`src/rtl/udp_fragment_slot_manager.sv`:
```
// Reassembly slot bookkeeping and round-robin scheduler feeding one datagram reader.
// Define UDP_FRAGMENT_AGING_EN to build the per-slot age counters, expiry and slot_flush.
module udp_fragment_slot_manager #(
  parameter int unsigned FRAGMENT_SLOTS = 4,
  parameter logic [15:0] AGE_LIMIT      = 16'd1000
) (
  input  logic                              clock,
  input  logic                              reset,
  input  logic [FRAGMENT_SLOTS-1:0]         push_data_valid,
  input  logic [FRAGMENT_SLOTS-1:0]         push_data_last,
  input  logic [15:0]                       packet_id,
  output logic [FRAGMENT_SLOTS-1:0]         fragment_slot_empty,
  output logic [FRAGMENT_SLOTS*16-1:0]      fragment_slot_packet_id,
  output logic                              datagram_valid,
  output logic [$clog2(FRAGMENT_SLOTS)-1:0] datagram_slot,
  output logic [15:0]                       datagram_packet_id,
  input  logic                              datagram_ready,
  input  logic                              release_valid,
  input  logic [$clog2(FRAGMENT_SLOTS)-1:0] release_slot,
  output logic [FRAGMENT_SLOTS-1:0]         slot_flush,
  output logic                              protocol_error
);

  localparam int unsigned IDX_W = $clog2(FRAGMENT_SLOTS);

  typedef enum logic [1:0] {
    S_EMPTY,
    S_FILLING,
    S_COMPLETE,
    S_GRANTED
  } slot_state_t;

  if (FRAGMENT_SLOTS < 2 || (FRAGMENT_SLOTS & (FRAGMENT_SLOTS - 1)) != 0 ||
      AGE_LIMIT == 16'd0) begin : g_bad_params
    $error("udp_fragment_slot_manager: FRAGMENT_SLOTS must be a power of two >= 2 and AGE_LIMIT nonzero");
  end

  slot_state_t               state_q [FRAGMENT_SLOTS];
  slot_state_t               state_d [FRAGMENT_SLOTS];
  logic [15:0]               pid_q   [FRAGMENT_SLOTS];
  logic [15:0]               pid_d   [FRAGMENT_SLOTS];
  logic [FRAGMENT_SLOTS-1:0] rel_hit;
  logic                      err_d, err_q;
  logic                      handshake;

  logic                      offer_valid_q, offer_valid_d;
  logic [IDX_W-1:0]          offer_slot_q, offer_slot_d;
  logic [15:0]               offer_pid_q, offer_pid_d;
  logic [IDX_W-1:0]          last_grant_q, last_grant_d;
  logic [IDX_W-1:0]          cand;
  logic [IDX_W-1:0]          pick_idx;
  logic                      pick_found;

  assign handshake = offer_valid_q && datagram_ready;

`ifdef UDP_FRAGMENT_AGING_EN
  logic [15:0]               age_q [FRAGMENT_SLOTS];
  logic [FRAGMENT_SLOTS-1:0] expire, flush_d, flush_q;

  always_comb begin
    expire = '0;
    for (int i = 0; i < FRAGMENT_SLOTS; i++) begin
      expire[i] = (state_q[i] == S_FILLING) && !push_data_valid[i] &&
                  (age_q[i] == AGE_LIMIT - 16'd1);
    end
  end

  // Age counts idle FILLING cycles and saturates so a huge AGE_LIMIT cannot wrap.
  always_ff @(posedge clock) begin
    for (int i = 0; i < FRAGMENT_SLOTS; i++) begin
      if (reset || state_q[i] != S_FILLING || push_data_valid[i]) begin
        age_q[i] <= '0;
      end else if (age_q[i] != 16'hFFFF) begin
        age_q[i] <= age_q[i] + 16'd1;
      end
    end
    if (reset) flush_q <= '0;
    else       flush_q <= flush_d;
  end

  assign slot_flush = flush_q;
`else
  assign slot_flush = '0;
`endif

  always_comb begin
    rel_hit = '0;
    if (release_valid) rel_hit[release_slot] = 1'b1;
  end

  always_comb begin
    err_d = 1'b0;
`ifdef UDP_FRAGMENT_AGING_EN
    flush_d = '0;
`endif
    for (int i = 0; i < FRAGMENT_SLOTS; i++) begin
      state_d[i] = state_q[i];
      pid_d[i]   = pid_q[i];
      unique case (state_q[i])
        S_EMPTY: begin
          if (push_data_valid[i]) begin
            state_d[i] = S_FILLING;
            pid_d[i]   = packet_id;
          end
          if (push_data_last[i] || rel_hit[i]) err_d = 1'b1;
        end
        S_FILLING: begin
          if (rel_hit[i]) err_d = 1'b1;
          // A final byte beats a same-cycle expiry.
          if (push_data_last[i]) begin
            state_d[i] = S_COMPLETE;
          end
`ifdef UDP_FRAGMENT_AGING_EN
          else if (expire[i]) begin
            state_d[i] = S_EMPTY;
            pid_d[i]   = '0;
            flush_d[i] = 1'b1;
          end
`endif
        end
        S_COMPLETE: begin
          if (push_data_valid[i] || push_data_last[i] || rel_hit[i]) err_d = 1'b1;
          if (handshake && offer_slot_q == IDX_W'(i)) state_d[i] = S_GRANTED;
        end
        S_GRANTED: begin
          if (push_data_valid[i] || push_data_last[i]) err_d = 1'b1;
          if (rel_hit[i]) begin
            state_d[i] = S_EMPTY;
            pid_d[i]   = '0;
          end
        end
        default: state_d[i] = S_EMPTY;
      endcase
    end
  end

  // Scheduler: search starts just after the last granted slot and wraps.
  always_comb begin
    pick_found = 1'b0;
    pick_idx   = '0;
    cand       = '0;
    for (int k = 1; k <= FRAGMENT_SLOTS; k++) begin
      cand = IDX_W'(int'(last_grant_q) + k);
      if (!pick_found && state_q[cand] == S_COMPLETE) begin
        pick_found = 1'b1;
        pick_idx   = cand;
      end
    end

    offer_valid_d = offer_valid_q;
    offer_slot_d  = offer_slot_q;
    offer_pid_d   = offer_pid_q;
    last_grant_d  = last_grant_q;
    if (offer_valid_q) begin
      if (datagram_ready) begin
        offer_valid_d = 1'b0;
        last_grant_d  = offer_slot_q;
      end
    end else if (pick_found) begin
      offer_valid_d = 1'b1;
      offer_slot_d  = pick_idx;
      offer_pid_d   = pid_q[pick_idx];
    end
  end

  always_ff @(posedge clock) begin
    if (reset) begin
      for (int i = 0; i < FRAGMENT_SLOTS; i++) begin
        state_q[i] <= S_EMPTY;
        pid_q[i]   <= '0;
      end
      err_q         <= 1'b0;
      offer_valid_q <= 1'b0;
      offer_slot_q  <= '0;
      offer_pid_q   <= '0;
      last_grant_q  <= IDX_W'(FRAGMENT_SLOTS - 1);
    end else begin
      for (int i = 0; i < FRAGMENT_SLOTS; i++) begin
        state_q[i] <= state_d[i];
        pid_q[i]   <= pid_d[i];
      end
      err_q         <= err_d;
      offer_valid_q <= offer_valid_d;
      offer_slot_q  <= offer_slot_d;
      offer_pid_q   <= offer_pid_d;
      last_grant_q  <= last_grant_d;
    end
  end

  always_comb begin
    fragment_slot_empty     = '0;
    fragment_slot_packet_id = '0;
    for (int i = 0; i < FRAGMENT_SLOTS; i++) begin
      fragment_slot_empty[i]             = (state_q[i] == S_EMPTY);
      fragment_slot_packet_id[i*16 +: 16] = pid_q[i];
    end
  end

  assign datagram_valid     = offer_valid_q;
  assign datagram_slot      = offer_slot_q;
  assign datagram_packet_id = offer_pid_q;
  assign protocol_error     = err_q;

endmodule

```
`config.mk`:
```
export PLATFORM = asap7
export DESIGN_NAME = udp_fragment_slot_manager
export DESIGN_NICKNAME = d
export VERILOG_FILES = /design/src/rtl/udp_fragment_slot_manager.sv
export SDC_FILE = /design/constraint.sdc
export NUM_CORES = 1
export LEC_CHECK = 0
export ABC_AREA = 1
export ABC_CLOCK_PERIOD_IN_PS = 350
export CORE_MARGIN = 0.75
export CORE_UTILIZATION = 45
export CORNER = TC
export DETAILED_ROUTE_END_ITERATION = 12
export DONT_BUFFER_PORTS = 1
export GPL_TIMING_DRIVEN = 1
export PLACE_DENSITY_LB_ADDON = 0.25
export SLEW_MARGIN = 20
export SYNTH_ARGS = -nofsm -noshare
export SYNTH_HDL_FRONTEND = slang
export SYNTH_SLANG_ARGS = --single-unit
export TNS_END_PERCENT = 100
```
`constraint.sdc`:
```
# times in ps, capacitances in fF
create_clock -name clock -period 350 [get_ports clock]
set_clock_uncertainty 20 [all_clocks]
set_input_delay 70 -clock clock [delete_from_list [all_inputs] [get_ports clock]]
set_output_delay 70 -clock clock [all_outputs]
set_load 1 [all_outputs]
```
==> qor.yml <==
outcome:
  status: "finished, violations left"
  failed_checks: "negative hold slack, negative setup slack"
sta:
  hold_viol_final: 16
  rsz0062_at_grt: "true"
  tightest_slew_ps: 155
  fin_crit_ps: 363
  setup_violations: 16
  fin_crit_sh_pct: 104
  fmax_ghz: 2.76
  fin_ws_ps: -12.7
  slew_viol_final: 0
  hold_ws_ps: -13.7
  relSlewSlack_pct: 51.5
floorplanning:
  dieArea_um2: 234
  fp.dieH_um: 15.3
  coreArea_um2: 186
  std_cell_rows: 50
  die_w_um: 15.3
  pin_count: 122
  start_util_pct: 46.1
hold_path:
  hold_class: "input port to register"
placement:
  place_area_um2: 89.3
  io_buffer_count: 0
  hpwl_um: 1560
  place.gp.congestion: 0.596
layout:
  nets: 772
  n_antenna_cell: 0
  mostFrequentLayoutCell: "INVx1"
  drive_gt1_share_pct: 27.8
  fin_area_um2: 93.8
  syn_to_final_growth_pct: 9.35
  layout_common_cells: "INVx1, DFFHQNx1, AO21x1"
synth:
  syn_area_um2: 85.7
  syn_inst: 704
  synth_cell_types: 34
  ys_seq_elements: 96
  yosysWarnings: 1
  avgSynthCellArea_um2: 0.122
  yosysSeqAreaShare_pct: 32.6
worst_setup_path:
  endpoint_kind: "register"
  cp_top_family: "compound AO/OA/AOI/OAI gates"
  worstPathRequired_ps: 385
  cp_slowest_cell: "DFFHQNx1"
  critPathMostFrequentCell: "AOI21x1"
  worstSetupPathType: "register to register"
  crit_fanout: 22
  crit_chain: "BUFx3, XNOR2x2, OAI21x1, NAND2x2, INVx3, NOR3x2, AOI21x1, BUFx10, OAI21x1, AOI21x1, NOR2x1, AOI21x1"
  max_stage_delay_ps: 66
  arrival_ps: 397
  path_buf_inv: 3
  startpoint_type: "register"
routing:
  firstDrtPassIters: 4
  detail-route-antenna-nets: 0
  wirelength_m2_um: 793
  routed-wl-m3_um: 958
  viasPerCell: 7.59
  routed_wl_um: 2120
  drt_iter0_markers: 88
  drc_errors: 0
  dr_total_vias: 6427
  wire_per_inst_um: 2.51
  wl_m4_um: 269
grt:
  grt_pass1_vias: 5823
  grtUsageTotal_pct: 11.0
  grt_pass1_wl_um: 3170
  grt_overflow: 0
  grt_max_degree: 45
clock_network:
  cts_tree: "done"
  numCtsBuffers: 9
  root_buffer: "BUFx4"
  clk_pin_slew_ps: 29
  cts_max_level: 3
  cts.sinks: 96
  clk_latency_ps: 68
  cts.path.max_buffers: 2
pwr:
  max-vdd-ir-drop_mv: 6.43
  power_mw: 2.23
  p_leak_nw: 80.0
  powerDensity_mw_per_mm2: 23800
flow_run:
  maxCapViolCount: 0
## routing by layer
layer,up-vias,GRT usage (%),share of wire (%)
M1,2426,-,-
M2,3419,25.1,37
M3,491,21.0,45
M4,91,3.95,13
M5,0,3.83,4.8
M6,0,0,0
M7,-,0,0
## path summary, 6_finish.rpt
path / to / slack (ps) / cells past startpoint / from
max: datagram_packet_id[2]$_SDFFE_PP0P_ / -13 / 12 / last_grant_q[0]$_SDFFE_PP1P_
max reg2reg: datagram_packet_id[2]$_SDFFE_PP0P_ / -13 / 12 / last_grant_q[0]$_SDFFE_PP1P_
min reg2reg: datagram_packet_id[5]$_SDFFE_PP0P_ / 45 / 2 / datagram_packet_id[5]$_SDFFE_PP0P_
min: datagram_packet_id[5]$_SDFFE_PP0P_ / -14 / 2 / reset
## synthesized netlist by cell type
cell type / instances / area, µm²
INVx1: 110 / 4.81
DFFHQNx1: 96 / 28.0
AO21x1: 78 / 6.82
AOI21x1: 64 / 7.46
OA211x2: 50 / 5.83
OAI21x1: 50 / 5.83
NOR2x1: 43 / 3.76
NAND3x1: 34 / 5.45
BUFx2: 29 / 2.11
AND2x2: 24 / 2.10
NAND2x1: 23 / 2.01
AO32x1: 16 / 1.87
BUFx3: 14 / 1.22
OA21x2: 11 / 1.12
AND3x1: 10 / 0.875
OR3x1: 10 / 0.875
INVx2: 7 / 0.408
BUFx12f: 4 / 1.05
BUFx4f: 4 / 0.467
BUFx6f: 4 / 0.583
INVx3: 4 / 0.292
NOR2x2: 4 / 0.583
NAND2x2: 3 / 0.437
AO22x1: 2 / 0.262
AND3x4: 1 / 0.204
AND4x1: 1 / 0.102
AND5x1: 1 / 0.117
AOI211x1: 1 / 0.175
INVx4: 1 / 0.0875
NOR3x1: 1 / 0.160
NOR3x2: 1 / 0.292
TIELOx1: 1 / 0.0437
XNOR2x2: 1 / 0.160
XOR2x2: 1 / 0.160
## power by group
| group | switching, mW | internal (mW) | total, mW |
|---|---|---|---|
| Clock | 0.113 | 0.0921 | 0.205 |
| Sequential | 0.0532 | 0.534 | 0.587 |
| Combinational | 0.860 | 0.576 | 1.44 |
## registers in the layout, summed over array words and instances (netlist names), named ones only
signal and count:
datagram_slot 2, datagram_packet_id 16, protocol_error 1, pid_q 64, last_grant_q 2, datagram_valid 1, state_q 8
## cell type report
type | instances | area (µm²)
timing repair buffer | 79 | 8.25
multi-input combinational | 430 | 46.9
tie | 4 | 0.175
tap | 100 | 2.92
fill | 983 | 92.1
clock buffer | 13 | 1.66
inverter | 122 | 5.64
sequential | 96 | 28.0
clock inverter | 3 | 0.248
## through the flow
| step | setup TNS [ps] | setup WS (ps) | instances | hold WS (ps) | util [%] |
|---|---|---|---|---|---|
| 6_report | -171 | -12.7 | 847 | -13.7 | 50.4 |
| 3_3_place_gp | -111 | -13.0 | 807 | 45.9 | 48.0 |
| 4_1_cts | -127 | -9.64 | 834 | -15.6 | 49.9 |
| 5_1_grt | -391 | -26.3 | 847 | -18.0 | 50.4 |
| 2_1_floorplan | -102 | -6.82 | 707 | 44.4 | - |
| 3_5_place_dp | -172 | -15.5 | 807 | 46.0 | 48.0 |
## cells by family (layout without fill, tap and decap cells)
| group | count (synthesis) | count (layout) | share of synthesized area [%] |
|---|---|---|---|
| other | 1 | 4 | 0.0510 |
| AOI/OAI and AO/OA | 272 | 272 | 34.3 |
| and+or+nand+nor | 156 | 156 | 19.8 |
| buffers and inverters | 177 | 217 | 12.9 |
| DFF | 96 | 96 | 32.6 |
| xor gates and xnor gates | 2 | 2 | 0.374 |
## what timing repair did
item                                    CTS  global route
setup buffers                             3             1
hold buffers                              6            12
endpoints found under the setup margin   16            17
endpoints found under the hold margin    21            29
resized for setup                        13             0
pin swaps                                 5             3
cloned                                    2             0
Note: power is estimated with default switching activity, not from simulation.
